[config.mk]
export PLATFORM = asap7
export DESIGN_NAME = tracker_symbol_tx
export DESIGN_NICKNAME = d
export VERILOG_FILES = /design/src/rtl/tracker_pkg.sv /design/src/rtl/tracker_hold_counter.sv /design/src/rtl/tracker_symbol_tx.sv
export SDC_FILE = /design/constraint.sdc
export NUM_CORES = 1
export LEC_CHECK = 0
export BUFFER_PORTS_ARGS = -buffer_cell BUFx4_ASAP7_75t_R
export CORE_MARGIN = 1.5
export CORE_UTILIZATION = 36
export CORNER = TC
export DETAILED_ROUTE_END_ITERATION = 10
export PLACE_DENSITY = 0.6
export SLEW_MARGIN = 30
export SYNTH_ARGS = -nofsm -noshare
export SYNTH_HDL_FRONTEND = slang
export SYNTH_HIERARCHICAL = 1
export SYNTH_MINIMUM_KEEP_SIZE = 0
export SYNTH_SLANG_ARGS = --single-unit
[constraint.sdc]
# times in ps, capacitances in fF
create_clock -name clk -period 330 [get_ports clk]
set_clock_uncertainty 15 [all_clocks]
set_input_delay 66 -clock clk [delete_from_list [all_inputs] [get_ports clk]]
set_output_delay 66 -clock clk [all_outputs]
set_load 3 [all_outputs]
[src/rtl/tracker_pkg.sv]
// Shared definitions for the beacon/GPS tracker link: symbol codes,
// mode encodings and the transmitter state enum.
package tracker_pkg;

    // Symbol codes on the 2-bit tracker link (shared with the receiver).
    localparam logic [1:0] SYM_BCN  = 2'b00;
    localparam logic [1:0] SYM_TOG  = 2'b01;
    localparam logic [1:0] SYM_GPS  = 2'b11;
    localparam logic [1:0] SYM_RSVD = 2'b10;

    // Mode encodings used on mode_req / cur_mode.
    localparam logic MODE_BCN = 1'b0;
    localparam logic MODE_GPS = 1'b1;

    // Counter widths: toggle hold covers 0..14, dwell covers 0..255.
    localparam int HOLD_W  = 4;
    localparam int DWELL_W = 8;

    // Transmitter states.
    typedef enum logic [1:0] {
        BCN    = 2'b00,
        TOG_UP = 2'b01,
        GPS    = 2'b10,
        TOG_DN = 2'b11
    } state_t;

    // Steady symbol for a mode value.
    function automatic logic [1:0] steady_sym(input logic mode);
        return (mode == MODE_GPS) ? SYM_GPS : SYM_BCN;
    endfunction

endpackage

[src/rtl/tracker_hold_counter.sv]
// Loadable down-counter with a zero flag. Load wins over decrement;
// decrement saturates at zero so the flag stays up once reached.
module tracker_hold_counter #(
    parameter int W = 4
) (
    input  logic         clk,
    input  logic         rst,
    input  logic         load,
    input  logic [W-1:0] load_val,
    input  logic         dec,
    output logic         zero
);

    logic [W-1:0] count;

    // Count register: load, else saturating decrement.
    always_ff @(posedge clk or posedge rst) begin
        if (rst) begin
            count <= '0;
        end else if (load) begin
            count <= load_val;
        end else if (dec && (count != '0)) begin
            count <= count - W'(1);
        end
    end

    assign zero = (count == '0);

endmodule

[src/rtl/tracker_symbol_tx.sv]
// Mode-switch transmitter for the tracker link. Requests arrive over a
// valid/ready handshake; a switch emits the toggle symbol for TOGGLE_LEN
// cycles, then the new steady symbol, then holds off new requests for
// MIN_DWELL cycles.
module tracker_symbol_tx
    import tracker_pkg::*;
#(
    parameter int TOGGLE_LEN = 2,
    parameter int MIN_DWELL  = 4,
    parameter int CNT_W      = 8
) (
    input  logic             clk,
    input  logic             rst,
    input  logic             mode_req_valid,
    input  logic             mode_req,
    output logic             mode_req_ready,
    output logic [1:0]       sym,
    output logic             cur_mode,
    output logic             busy,
    output logic [CNT_W-1:0] switch_count
);

    // Reject illegal configurations while elaborating.
    if (TOGGLE_LEN < 1 || TOGGLE_LEN > 15) begin : g_bad_toggle
        $fatal(1, "tracker_symbol_tx: TOGGLE_LEN must be 1..15");
    end
    if (CNT_W < 1) begin : g_bad_cnt
        $fatal(1, "tracker_symbol_tx: CNT_W must be >= 1");
    end
    if (MIN_DWELL < 0 || MIN_DWELL > 255) begin : g_bad_dwell
        $fatal(1, "tracker_symbol_tx: MIN_DWELL must be 0..255");
    end

    localparam logic [HOLD_W-1:0]  HOLD_LOAD  = HOLD_W'(TOGGLE_LEN - 1);
    localparam logic [DWELL_W-1:0] DWELL_LOAD = DWELL_W'(MIN_DWELL);

    state_t state;
    logic   in_tog;
    logic   hold_zero;
    logic   dwell_zero;
    logic   accept;
    logic   start_sw;
    logic   tog_done;

    assign in_tog = (state == TOG_UP) || (state == TOG_DN);

    // Ready depends only on registers (and rst), never on valid.
    assign mode_req_ready = !in_tog && dwell_zero && !rst;
    assign accept         = mode_req_valid && mode_req_ready;

    // A request for the mode already being signalled is taken but does nothing.
    assign start_sw = accept && (mode_req != cur_mode);
    assign tog_done = in_tog && hold_zero;

    assign busy = in_tog || !dwell_zero;

    // Toggle hold: loaded on a switch, counts down while the toggle is sent.
    tracker_hold_counter #(.W(HOLD_W)) u_hold (
        .clk      (clk),
        .rst      (rst),
        .load     (start_sw),
        .load_val (HOLD_LOAD),
        .dec      (in_tog),
        .zero     (hold_zero)
    );

    // Dwell: loaded as the steady symbol starts, counts down in steady states.
    tracker_hold_counter #(.W(DWELL_W)) u_dwell (
        .clk      (clk),
        .rst      (rst),
        .load     (tog_done),
        .load_val (DWELL_LOAD),
        .dec      (!in_tog),
        .zero     (dwell_zero)
    );

    // Mode FSM; sym, cur_mode and switch_count follow the next state.
    always_ff @(posedge clk or posedge rst) begin
        if (rst) begin
            state        <= BCN;
            sym          <= SYM_BCN;
            cur_mode     <= MODE_BCN;
            switch_count <= '0;
        end else begin
            case (state)
                BCN: begin
                    if (start_sw) begin
                        state <= TOG_UP;
                        sym   <= SYM_TOG;
                    end
                end
                TOG_UP: begin
                    if (hold_zero) begin
                        state        <= GPS;
                        sym          <= steady_sym(MODE_GPS);
                        cur_mode     <= MODE_GPS;
                        switch_count <= switch_count + CNT_W'(1);
                    end
                end
                GPS: begin
                    if (start_sw) begin
                        state <= TOG_DN;
                        sym   <= SYM_TOG;
                    end
                end
                TOG_DN: begin
                    if (hold_zero) begin
                        state        <= BCN;
                        sym          <= steady_sym(MODE_BCN);
                        cur_mode     <= MODE_BCN;
                        switch_count <= switch_count + CNT_W'(1);
                    end
                end
                default: begin
                    state    <= BCN;
                    sym      <= SYM_BCN;
                    cur_mode <= MODE_BCN;
                end
            endcase
        end
    end

endmodule

[asap7_excerpts/config.mk]
# From asap7/config.mk (excerpt)
# The design's config.mk overrides what is set with ?=.
export DONT_USE_CELLS          = *x1p*_ASAP7* *xp*_ASAP7*
export DONT_USE_CELLS          += SDF* ICG*
export PLACE_DENSITY ?= 0.60
export MIN_ROUTING_LAYER       ?= M2
export MIN_CLK_ROUTING_LAYER   ?= M4
export MAX_ROUTING_LAYER       ?= M7
[asap7_excerpts/tech.lef]
# From asap7/lef/asap7_tech_1x_201209.lef (excerpt)
LAYER M2
  TYPE ROUTING ;
  DIRECTION HORIZONTAL ;
  WIDTH 0.018 ;
  PITCH 0.045 0.036 ;
END M2
LAYER M3
  TYPE ROUTING ;
  DIRECTION VERTICAL ;
  PITCH 0.036 ;
  WIDTH 0.018 ;
END M3
LAYER M4
  TYPE ROUTING ;
  DIRECTION HORIZONTAL ;
  PITCH 0.048 ;
  WIDTH 0.024 ;
END M4
LAYER M5
  TYPE ROUTING ;
  DIRECTION VERTICAL ;
  PITCH 0.048 ;
  WIDTH 0.024 ;
END M5
LAYER M6
  TYPE ROUTING ;
  DIRECTION HORIZONTAL ;
  PITCH 0.064 ;
  WIDTH 0.032 ;
END M6
LAYER M7
  TYPE ROUTING ;
  DIRECTION VERTICAL ;
  PITCH 0.064 ;
  WIDTH 0.032 ;
  TYPE ROUTING ;
  DIRECTION VERTICAL ;
END M7
# From asap7/lef/asap7sc7p5t_28_R_1x_220121a.lef (excerpt)
SITE asap7sc7p5t
  CLASS CORE ;
  SIZE 0.054 BY 0.270 ;
END asap7sc7p5t
[asap7_excerpts/setRC.tcl]
# From asap7/setRC.tcl (excerpt)
# kohm/um and fF/um, for estimates until the routed wires are extracted.
set_layer_rc -layer M2 -resistance 4.62311E-02 -capacitance 1.84542E-01
set_layer_rc -layer M3 -resistance 3.63251E-02 -capacitance 1.53955E-01
set_layer_rc -layer M4 -resistance 2.03083E-02 -capacitance 1.89434E-01
set_layer_rc -layer M5 -resistance 1.93005E-02 -capacitance 1.71593E-01
set_layer_rc -layer M6 -resistance 1.18619E-02 -capacitance 1.76146E-01
set_layer_rc -layer M7 -resistance 1.25311E-02 -capacitance 1.47030E-01
set_wire_rc -signal -resistance 3.23151E-02 -capacitance 1.73323E-01
set_wire_rc -clock -resistance 5.13971E-02 -capacitance 1.44549E-01
[asap7_excerpts/cells.lib]
/* Parts of the Liberty data used for synthesis and timing (excerpt, values as in the source). It
   holds, for a selection of cell families, the type with the most instances after synthesis (run
   1). It also covers part of the worst setup path after synthesis (run 1). Delay tables are given
   for some arcs of that path, cut to the rows and columns near its slews and loads. Where several
   tables fit an arc's edges, the slowest sets its delay; tables that set no delay on this path are
   left out. All files have the units and conditions of the first. Other cells, attributes and
   tables are omitted. */
/* asap7/lib/NLDM/asap7sc7p5t_INVBUF_RVT_TT_nldm_220122.lib.gz */
library (asap7sc7p5t_INVBUF_RVT_TT_nldm_211120) {
  delay_model : table_lookup;
  capacitive_load_unit (1,ff);
  leakage_power_unit : "1pW";
  time_unit : "1ps";
  voltage_unit : "1V";
  input_threshold_pct_fall : 50;
  input_threshold_pct_rise : 50;
  nom_temperature : 25;
  nom_voltage : 0.7;
  output_threshold_pct_fall : 50;
  output_threshold_pct_rise : 50;
  slew_lower_threshold_pct_fall : 10;
  slew_lower_threshold_pct_rise : 10;
  slew_upper_threshold_pct_fall : 90;
  slew_upper_threshold_pct_rise : 90;
  operating_conditions (PVT_0P7V_25C) {
    process : 1;
    temperature : 25;
    voltage : 0.7;
  }
  lu_table_template (delay_template_7x7_x1) {
    variable_1 : input_net_transition;
    variable_2 : total_output_net_capacitance;
  }
  cell (BUFx2_ASAP7_75t_R) {
    area : 0.0729;
    pin (Y) {
      direction : output;
      function : "A";
      max_capacitance : 92.16;
      timing () {
        related_pin : "A";
        timing_sense : positive_unate;
        timing_type : combinational;
        cell_rise (delay_template_7x7_x1) {
          index_1 ("5, 10, 20");
          index_2 ("5.76, 11.52");
          values ( \
            "26.5415, 38.1179", \
            "28.3809, 39.8884", \
            "31.5351, 43.0399" \
          );
        }
      }
    }
    pin (A) {
      direction : input;
      capacitance : 0.534279;
    }
  }
  cell (INVx1_ASAP7_75t_R) {
    area : 0.04374;
    leakage_power () {
      value : 51.1588;
    }
    pin (Y) {
      direction : output;
      function : "!A";
      max_capacitance : 46.08;
    }
    pin (A) {
      direction : input;
      capacitance : 0.619928;
    }
  }
  cell (INVx2_ASAP7_75t_R) {
    area : 0.05832;
    pin (Y) {
      direction : output;
      function : "!A";
      max_capacitance : 92.16;
      timing () {
        related_pin : "A";
        timing_sense : negative_unate;
        timing_type : combinational;
        cell_fall (delay_template_7x7_x1) {
          index_1 ("40, 80");
          index_2 ("1.44, 2.88");
          values ( \
            "12.5998, 17.2747", \
            "16.4394, 22.9061" \
          );
        }
      }
    }
    pin (A) {
      direction : input;
      capacitance : 1.19281;
    }
  }
}
/* asap7/lib/NLDM/asap7sc7p5t_OA_RVT_TT_nldm_211120.lib.gz */
library (asap7sc7p5t_OA_RVT_TT_nldm_211120) {
  lu_table_template (delay_template_7x7_x1) {
    variable_1 : input_net_transition;
    variable_2 : total_output_net_capacitance;
  }
  cell (OA21x2_ASAP7_75t_R) {
    area : 0.10206;
    pin (Y) {
      direction : output;
      function : "(A1 * B) + (A2 * B)";
      max_capacitance : 92.16;
      timing () {
        related_pin : "B";
        timing_sense : positive_unate;
        timing_type : combinational;
        when : "(A1 * !A2)";
        cell_rise (delay_template_7x7_x1) {
          index_1 ("20, 40");
          index_2 ("1.44, 2.88");
          values ( \
            "25.2324, 28.9025", \
            "29.2952, 33.0099" \
          );
        }
      }
    }
    pin (A1) {
      direction : input;
      capacitance : 0.554684;
    }
    pin (A2) {
      direction : input;
      capacitance : 0.584891;
    }
    pin (B) {
      direction : input;
      capacitance : 0.572654;
    }
  }
}
/* asap7/lib/NLDM/asap7sc7p5t_SEQ_RVT_TT_nldm_220123.lib */
library (asap7sc7p5t_SEQ_RVT_TT_nldm_220123) {
  lu_table_template (delay_template_7x7) {
    variable_1 : input_net_transition;
    variable_2 : total_output_net_capacitance;
  }
  cell (DFFASRHQNx1_ASAP7_75t_R) {
    area : 0.37908;
    leakage_power () {
      value : 288.555;
    }
    pin (QN) {
      direction : output;
      function : "IQN";
      max_capacitance : 46.08;
      timing () {
        related_pin : "CLK";
        timing_sense : non_unate;
        timing_type : rising_edge;
        cell_rise (delay_template_7x7) {
          index_1 ("5, 10, 20");
          index_2 ("5.76, 11.52, 23.04");
          values ( \
            "79.1087, 103.387, 149.391", \
            "80.8384, 105.117, 151.12", \
            "84.197, 108.496, 154.343" \
          );
        }
      }
    }
    pin (CLK) {
      direction : input;
      capacitance : 0.462899;
    }
    pin (D) {
      direction : input;
      capacitance : 0.561679;
    }
    pin (RESETN) {
      direction : input;
      capacitance : 0.73979;
    }
    pin (SETN) {
      direction : input;
      capacitance : 1.07945;
    }
    ff (IQN,IQNN) {
      clear : "!SETN";
      clocked_on : "CLK";
      next_state : "!D";
      preset : "!RESETN";
    }
  }
}
/* asap7/lib/NLDM/asap7sc7p5t_SIMPLE_RVT_TT_nldm_211120.lib.gz */
library (asap7sc7p5t_SIMPLE_RVT_TT_nldm_211120) {
  lu_table_template (delay_template_7x7_x1) {
    variable_1 : input_net_transition;
    variable_2 : total_output_net_capacitance;
  }
  cell (AND2x2_ASAP7_75t_R) {
    area : 0.08748;
    leakage_power () {
      value : 149.786;
    }
    pin (Y) {
      direction : output;
      function : "(A * B)";
      max_capacitance : 92.16;
    }
    pin (A) {
      direction : input;
      capacitance : 0.483326;
    }
    pin (B) {
      direction : input;
      capacitance : 0.526322;
    }
  }
  cell (NAND2x1_ASAP7_75t_R) {
    area : 0.08748;
    pin (Y) {
      direction : output;
      function : "(!A) + (!B)";
      max_capacitance : 46.08;
      timing () {
        related_pin : "A";
        timing_sense : negative_unate;
        timing_type : combinational;
        cell_rise (delay_template_7x7_x1) {
          index_1 ("20, 40, 80");
          index_2 ("1.44, 2.88, 5.76");
          values ( \
            "18.7545, 24.5881, 36.0576", \
            "25.3203, 32.1452, 43.7216", \
            "34.8475, 43.9521, 58.3469" \
          );
        }
      }
    }
    pin (A) {
      direction : input;
      capacitance : 0.990183;
    }
    pin (B) {
      direction : input;
      capacitance : 0.990331;
    }
  }
  cell (XNOR2x2_ASAP7_75t_R) {
    area : 0.16038;
    leakage_power () {
      value : 236.537;
    }
    pin (Y) {
      direction : output;
      function : "(A * B) + (!A * !B)";
      max_capacitance : 92.16;
    }
    pin (A) {
      direction : input;
      capacitance : 0.972655;
    }
    pin (B) {
      direction : input;
      capacitance : 0.940348;
    }
  }
}
### Use of the excerpt's cells after synthesis (run 1)

Instances and area:

| library cell | number | area (µm²) |
|---|---|---|
| DFFASRHQNx1 | 25 | 9.477 |
| INVx1 | 24 | 1.050 |
| AND2x2 | 7 | 0.612 |
| XNOR2x2 | 6 | 0.962 |
| OA21x2 | 6 | 0.612 |
| NAND2x1 | 5 | 0.437 |
| BUFx2 | 3 | 0.219 |
| INVx2 | 3 | 0.175 |
| other types (24) | 67 | 7.786 |
| total | 146 | 21.331 |

### Cell delays on the worst setup path before layout (run 1)

No wires, ideal clock.

| start of the path | value |
|---|---|
| path kind | reg-to-reg |
| clock arrival at the launching flip-flop | 0.0 ps |

Arcs:

| library cell | timing arc | edge in and out | input slew (ps) | fanout | load (fF) | cell delay (ps) | arrival at the output (ps) |
|---|---|---|---|---|---|---|---|
| DFFASRHQNx1 | CLK to QN | rise to rise | 0.0 | 9 | 7.11 | 83.1 | 83.1 |
| INVx1 | A to Y | rise to fall | 74.3 | 7 | 4.70 | 40.5 | 123.5 |
| NAND2x1 | A to Y | fall to rise | 46.9 | 4 | 4.06 | 39.1 | 162.6 |
| INVx2 | A to Y | rise to fall | 48.5 | 4 | 2.56 | 17.4 | 180.0 |
| BUFx2 | A to Y | fall to fall | 19.3 | 10 | 5.82 | 31.9 | 211.8 |
| INVx1 | A to Y | fall to rise | 23.9 | 2 | 1.08 | 14.4 | 226.2 |
| BUFx2 | A to Y | rise to rise | 16.2 | 10 | 7.10 | 33.0 | 259.3 |
| NOR2x1 | A to Y | rise to fall | 34.7 | 1 | 1.11 | 18.9 | 278.1 |
| OAI22x1 | B2 to Y | fall to rise | 18.9 | 1 | 0.57 | 16.0 | 294.1 |
| OA21x2 | B to Y | rise to rise | 20.1 | 1 | 0.56 | 23.0 | 317.1 |

| end of the path | value |
|---|---|
| arrival | 317.1 ps |
| required time | 296.2 ps |
| setup slack | -20.9 ps |

==> results.py, run 1 <==
metrics = {
    "route": {
        "ant_nets": 0,
        "drtIter0Drc": 36,
        "vias_per_cell": 5.12,
        "wl_um": 352,
        "via_count": 1368,
        "dr.pass1.iters": 3,
        "wl_per_cell_um": 1.32,
        "drc": 0,
    },
    "critical_path": {
        "r2r-start": "u_hold/count[3]",
        "crit_type": "reg2out",
        "worstSetupEndpointType": "output port",
        "crit_path_top_delay_cell": "DFFASRHQNx1",
        "max_stage_delay_ps": 72,
        "required_ps": 249,
        "crit_buf_inv": 1,
        "r2r-end": "switch_count[7]",
        "critical-path-top-delay-family": "simple AND/OR/NAND/NOR gates",
        "crit_arrival_ps": 238,
        "cp-start-kind": "flop",
        "r2r_cells": 5,
        "r2r_slack_ps": 33,
        "cp_max_fo": 2,
        "cp_cell_sequence": "AND4x2 > AND2x2 > NAND2x1 > NOR2x1 > BUFx4",
    },
    "die": {
        "row_count": 28,
        "die_h_um": 10.7,
        "core_area_um2": 58.0,
        "dieWidth_um": 10.7,
        "dieArea_um2": 114,
        "start_util_pct": 36.8,
        "io_pins": 17,
    },
    "clocking": {
        "cts_resized": 0,
        "cts-htree-levels": 1,
        "root_buffer": "BUFx2",
        "cts.sinks": 25,
        "clk-insertion-delay-late_ps": 50,
        "numCtsBuffers": 3,
        "clk_path_buf_depth": 2,
        "cts_tree": "done",
        "path_clk_slew_ps": 41,
    },
    "placement": {
        "dp_hpwl_um": 274,
        "gp_congestion": 0.529,
        "port_buffers": 16,
    },
    "min_path": {
        "hold_class": "in2async",
    },
    "sta": {
        "worst_pin_slew_ps": 69.8,
        "timing.slew.headroom_pct": 78.2,
        "period_share_pct": 96.6,
        "rsz0062_at_grt": "false",
        "tns_ps": 0,
        "min_period_ps": 319,
        "drv_slew": 0,
        "finalSetupViolCount": 0,
        "hold_ws_ps": 8.30,
        "hold_viol_final": 0,
        "fmax_ghz": 3.14,
    },
    "pwr": {
        "totalPowerFinal_uw": 392,
        "vdd_ir_drop_max_v": 0.00292,
        "p_leak_uw": 0.0203,
        "p_per_area_nw_per_um2": 14300,
    },
    "finish": {
        "area_delta_synth_final_pct": 28.4,
        "drive_above_1_share_pct": 36.5,
        "insertedDiodeCount": 0,
        "nets": 216,
    },
    "synthesis": {
        "synth_most_common_cell": "DFFASRHQNx1",
        "synthCells": 146,
        "yosysSeqAreaShare_pct": 44.4,
        "netlist.area_leader.share_pct": 44.4,
        "synth_area_leaders": "DFFASRHQNx1, INVx1, XNOR2x2",
        "synthFlopType": "DFFASRHQNx1",
        "syn_area_per_cell_um2": 0.146,
        "yosys_warnings": 34,
        "synth-seq-cells": 25,
        "synth_common_cells": "DFFASRHQNx1, INVx1, AND2x2, AND3x1",
        "yosys.area.top_type": "DFFASRHQNx1",
        "synth_area_um2": 21.3,
        "ys_types": 32,
        "async_reset_ff_share_pct": 100,
    },
    "global_routing": {
        "grt_overflow_total": 0,
        "grt_pass1_vias": 1292,
        "grt_pass1_wl_um": 589,
        "grt.total_usage_pct": 4.08,
        "grt_max_degree": 14,
    },
    "status": {
        "outcome": "finished clean",
    },
    "run": {
        "maxCapViolCount": 0,
    },
}
==> registers in the layout, summed over array words and instances (netlist names) <==
signal	count
u_hold/count	4
u_dwell/count	8
sym	2
cur_mode	1
switch_count	8
state	2
==> logic make-up (layout without fill, tap and decap cells) <==
family / count (synthesis) / after routing / synth area share [%]
buffers and inverters: 32 / 64 / 8.13
flip-flops: 25 / 25 / 44.4
XOR/XNOR: 12 / 12 / 9.30
AO/OA/AOI/OAI: 27 / 27 / 15.8
other: 4 / 37 / 0.820
AND/OR/NAND/NOR: 46 / 46 / 21.5
==> where the power goes <==
part / leakage, µW / internal, µW / switching (µW)
Sequential: 0.00404 / 122 / 23.0
Combinational: 0.0160 / 117 / 92.2
Clock: 0.000273 / 12.4 / 26.2
==> metrics by stage <==
step	cells	worst slack, ps	util [%]	instance area [µm²]
global route	267	1.40	47.2	27.4
floorplan	179	1.98	-	22.9
finish	267	11.2	47.2	27.4
detailed placement	256	38.9	45.7	26.5
global placement	256	39.5	45.7	26.5
CTS	265	1.65	46.9	27.2
==> how the worst max path moves through the flow <==
stage | startpoint | to | cells after the start
floorplan | u_dwell/count[0] | u_hold/count[0] | 9
detailed placement | u_hold/count[3] | switch_count[5] | 5
finish | u_dwell/count[3] | mode_req_ready | 5
CTS | u_dwell/count[5] | mode_req_ready | 5
global route | u_dwell/count[3] | mode_req_ready | 5
global placement | u_dwell/count[5] | u_hold/count[0] | 6
==> final cells by class <==
| type | instances | area, µm² |
|---|---|---|
| fillers | 308 | 30.6 |
| multi-input cells | 85 | 10.0 |
| flip-flops and latches | 25 | 9.48 |
| repair buffers | 33 | 3.12 |
| well taps | 56 | 1.63 |
| tie cells | 37 | 1.62 |
| inverters | 27 | 1.24 |
| clock buffers | 4 | 0.292 |
==> routing by layer <==
layer / global-route usage (%) / wire length (µm) / vias to the layer above
M2: 9.91 / 156 / 750
M4: 1.79 / 26 / 12
M5: 1.26 / 8 / 0
M3: 7.08 / 160 / 46
M7: 0 / 0 / -
M1: - / - / 560
M6: 0 / 0 / 0
==> repair_timing <==
item | in CTS | in global routing
setup buffers | 5 | 2
hold buffers | 0 | 0
cloned | 0 | 0
pin swaps | 0 | 1
endpoints found under the setup margin | 2 | 1
==> cells in the final DEF (no fill, tap or decap) <==
cell type,instances
AO21x1,6
DFFASRHQNx1,25
AND2x2,7
XOR2x1,1
XNOR2x2,6
NAND3x1,2
AND5x2,1
OAI21x1,3
OR2x2,2
NOR2x1,6
TIELOx1,10
BUFx2,4
OAI22x1,1
INVx2,4
NAND2x2,1
AND4x1,2
XNOR2x1,3
INVx1,23
AND4x2,4
BUFx3,17
OA31x2,3
XOR2x2,2
TIEHIx1,27
OR3x1,6
AOI21x1,3
OR4x2,1
AND3x1,7
OA21x2,6
AO21x2,2
AOI211x1,2
NAND2x1,4
AO222x2,1
BUFx4,16
OR4x1,3
==> worst reg2reg max path: stages (launching register included) <==
cell,delay (ps)
DFFASRHQNx1,78
AND4x2,51
INVx2,13
OR4x2,60
OR3x1,36
XNOR2x2,29
Note: power is estimated with default switching activity, not from simulation.
==> run 2: changes to the inputs <==
--- a/config.mk
+++ b/config.mk
@@ -5,6 +5,7 @@
 export SDC_FILE = /design/constraint.sdc
 export NUM_CORES = 1
 export LEC_CHECK = 0
+export ABC_AREA = 1
 export BUFFER_PORTS_ARGS = -buffer_cell BUFx4_ASAP7_75t_R
 export CORE_MARGIN = 1.5
 export CORE_UTILIZATION = 36
==> constraint.sdc (replaced) <==
# times in ps, capacitances in fF
create_clock -name clk -period 330 [get_ports clk]
set_clock_uncertainty 15 [all_clocks]
set_input_delay 66 -clock clk [delete_from_list [all_inputs] [get_ports clk]]
set_output_delay 66 -clock clk [all_outputs]
set_load 0.5 [all_outputs]
==> run 2 against run 1 <==
- clock-buffer cell count is the same
- sequential share of layout area down 6.1 points
- die area increased by 17%
- clock power rose by 3%
- hold slack improved by 1.2 ps
- critical path depth up 2
- cell count grew 24%
- largest power group unchanged
==> results.py, run 2 <==
metrics = {
    "synthesis": {
        "synthFlopType": "DFFASRHQNx1",
        "ys_types": 29,
        "synth_area_um2": 26.5,
        "synth-seq-cells": 25,
        "netlist.area_leader.share_pct": 35.8,
        "async_reset_ff_share_pct": 100,
        "yosysSeqAreaShare_pct": 35.8,
        "synth_common_cells": "INVx1, DFFASRHQNx1, OAI21x1",
        "synth_most_common_cell": "INVx1",
        "yosys_warnings": 34,
        "synth_area_leaders": "DFFASRHQNx1, OAI21x1, AOI21x1",
        "syn_area_per_cell_um2": 0.133,
        "synthCells": 199,
        "yosys.area.top_type": "DFFASRHQNx1",
    },
    "placement": {
        "dp_slack_ps": 8.39,
        "port_buffers": 16,
        "place_inst": 320,
        "dp_hpwl_um": 355,
        "gp_congestion": 0.533,
    },
    "pwr": {
        "p_comb_share_pct": 60.3,
        "p_int_uw": 271,
        "switching_share_pct": 44.5,
        "p_per_area_nw_per_um2": 14700,
        "p_sw_uw": 218,
        "seqPwrFrac_pct": 31.5,
        "pwr-share-clk_pct": 8.1,
        "vdd_ir_drop_max_v": 0.00287,
        "p_leak_uw": 0.0254,
    },
    "global_routing": {
        "grt_pass1_wl_um": 774,
        "grt_overflow_total": 0,
        "grt.total_usage_pct": 4.37,
        "grt_max_degree": 19,
        "grt_pass1_vias": 1728,
    },
    "critical_path": {
        "cp_max_fo": 2,
        "crit_arrival_ps": 243,
        "worstSetupEndpointType": "output port",
        "crit_type": "reg2out",
        "cp-start-kind": "flop",
        "required_ps": 249,
    },
    "sta": {
        "drv_slew": 0,
        "period_share_pct": 98.2,
        "fin_ws_ps": 5.96,
        "hold_ws_ps": 9.52,
        "fmax_ghz": 3.09,
        "timing.slew.headroom_pct": 64.1,
        "min_period_ps": 324,
        "worst_pin_slew_ps": 115,
        "rsz0062_at_grt": "true",
        "finalSetupViolCount": 0,
        "hold_viol_final": 0,
        "tns_ps": 0,
    },
    "route": {
        "via_count": 1788,
        "dr.pass1.iters": 2,
        "wl_um": 454,
        "vias_per_cell": 5.42,
        "wl_m3_um": 225,
        "wl_per_cell_um": 1.38,
        "drc": 0,
        "m2_length_um": 189,
        "drtIter0Drc": 6,
        "ant_nets": 0,
        "route.m4.wl_um": 30,
    },
    "clocking": {
        "cts.sinks": 25,
        "clk_path_buf_depth": 2,
        "cts-htree-levels": 1,
        "numCtsBuffers": 3,
        "path_clk_slew_ps": 44,
        "clk-insertion-delay-late_ps": 51,
        "root_buffer": "BUFx2",
        "cts_tree": "done",
    },
    "run": {
        "maxCapViolCount": 0,
    },
    "finish": {
        "finalNonFillerCells": 330,
        "nets": 273,
        "drive_above_1_share_pct": 34.0,
        "layout_common_cells": "TIEHIx1, INVx1, DFFASRHQNx1, OAI21x1, BUFx3",
        "fill_cells": 403,
        "fin_util_pct": 46.5,
        "insertedDiodeCount": 0,
        "layout_commonest_cell": "TIEHIx1",
        "largestRegisters": "switch_count (8), u_dwell/count (8), u_hold/count (4)",
        "area_delta_synth_final_pct": 25.2,
    },
    "die": {
        "core_area_um2": 71.4,
        "dieArea_um2": 134,
        "dieWidth_um": 11.6,
        "start_util_pct": 37.1,
        "die_h_um": 11.6,
        "io_pins": 17,
        "row_count": 31,
    },
    "status": {
        "outcome": "finished clean",
    },
    "min_path": {
        "hold_class": "in2async",
    },
}
==> run 2: cell types whose count changed after synthesis, moves of 4 or more <==
cell     previous run  this run
OAI21x1             3        19
AOI21x1             3        13
NAND2x1             5        15
NAND2x2             0         9
NOR2x1              6        15
NOR2x2              0         7
AND2x2              7        13
INVx1              24        30
XNOR2x2             6         0
AND3x1              7         3
AND4x2              4         0
==> run 2: final timing paths <==
check                                  end  cells past startpoint              from  slack [ps]
max                         mode_req_ready                      7  u_dwell/count[3]           6
min                        u_hold/count[2]                      2               rst          10
max reg2reg                u_hold/count[1]                     13  u_dwell/count[3]          12
min reg2reg                         sym[0]                      1            sym[0]          44
max in group asynchronous  switch_count[7]                      2               rst         240
min in group clk                    sym[0]                      1            sym[0]          44
==> run 2: power by group through the flow <==
stage	sequential [µW]	clock [µW]	combinational (µW)
final	154	39.8	295
after global routing	157	43.3	311
after CTS	155	40.7	297
after detailed placement	159	0	283
after global placement	159	0	282
after floorplan	168	0	212
==> run 2: logic make-up (layout without fill, tap and decap cells) <==
family	count (synthesis)	after routing	synth area share, %
other cells	4	37	0.660
buf+inv	39	75	7.81
xor+xnor	5	5	3.03
flops	25	25	35.8
simple gates	78	78	31.8
compound gates	48	48	20.9
==> run 2: repair_timing <==
item                       4_1_cts  5_1_grt
setup buffers                    6        0
pin swaps                        6        4
resized for setup                2        2
hold buffers                     0        0
setup endpoints to repair        2        4
==> run 2: layer usage <==
layer,track usage [%],part of all wire (%),vias to the layer above
M5,0.915,1.8,2
M3,9.10,50,57
M2,9.61,42,993
M4,1.54,6.6,12
M6,0,0,0
M1,-,-,724
M7,0,0,-
==> run 2: area by class of cell <==
type / count / area [µm²] / area share (%)
multi-input cells: 131 / 14.8 / 44.5
tie cells: 37 / 1.62 / 4.87
inverters: 36 / 1.79 / 5.40
flip-flops and latches: 25 / 9.48 / 28.5
well taps: 62 / 1.81 / 5.45
clock buffers: 4 / 0.292 / 0.878
repair buffers: 35 / 3.43 / 10.3
==> run 2: worst max-delay path, stage by stage (launching register included) <==
cell and delay [ps]:
DFFASRHQNx1 80, NAND2x2 22, NOR2x2 18, NAND2x2 14, INVx2 10, NAND2x2 13
NOR2x2 15, BUFx6f 18
==> run 2: stage by stage <==
stage | area, µm² | power (µW)
after global placement | 32.3 | 441
after floorplan | 28.1 | 380
after CTS | 33.1 | 492
after detailed placement | 32.3 | 443
after global routing | 33.2 | 512
final | 33.2 | 489
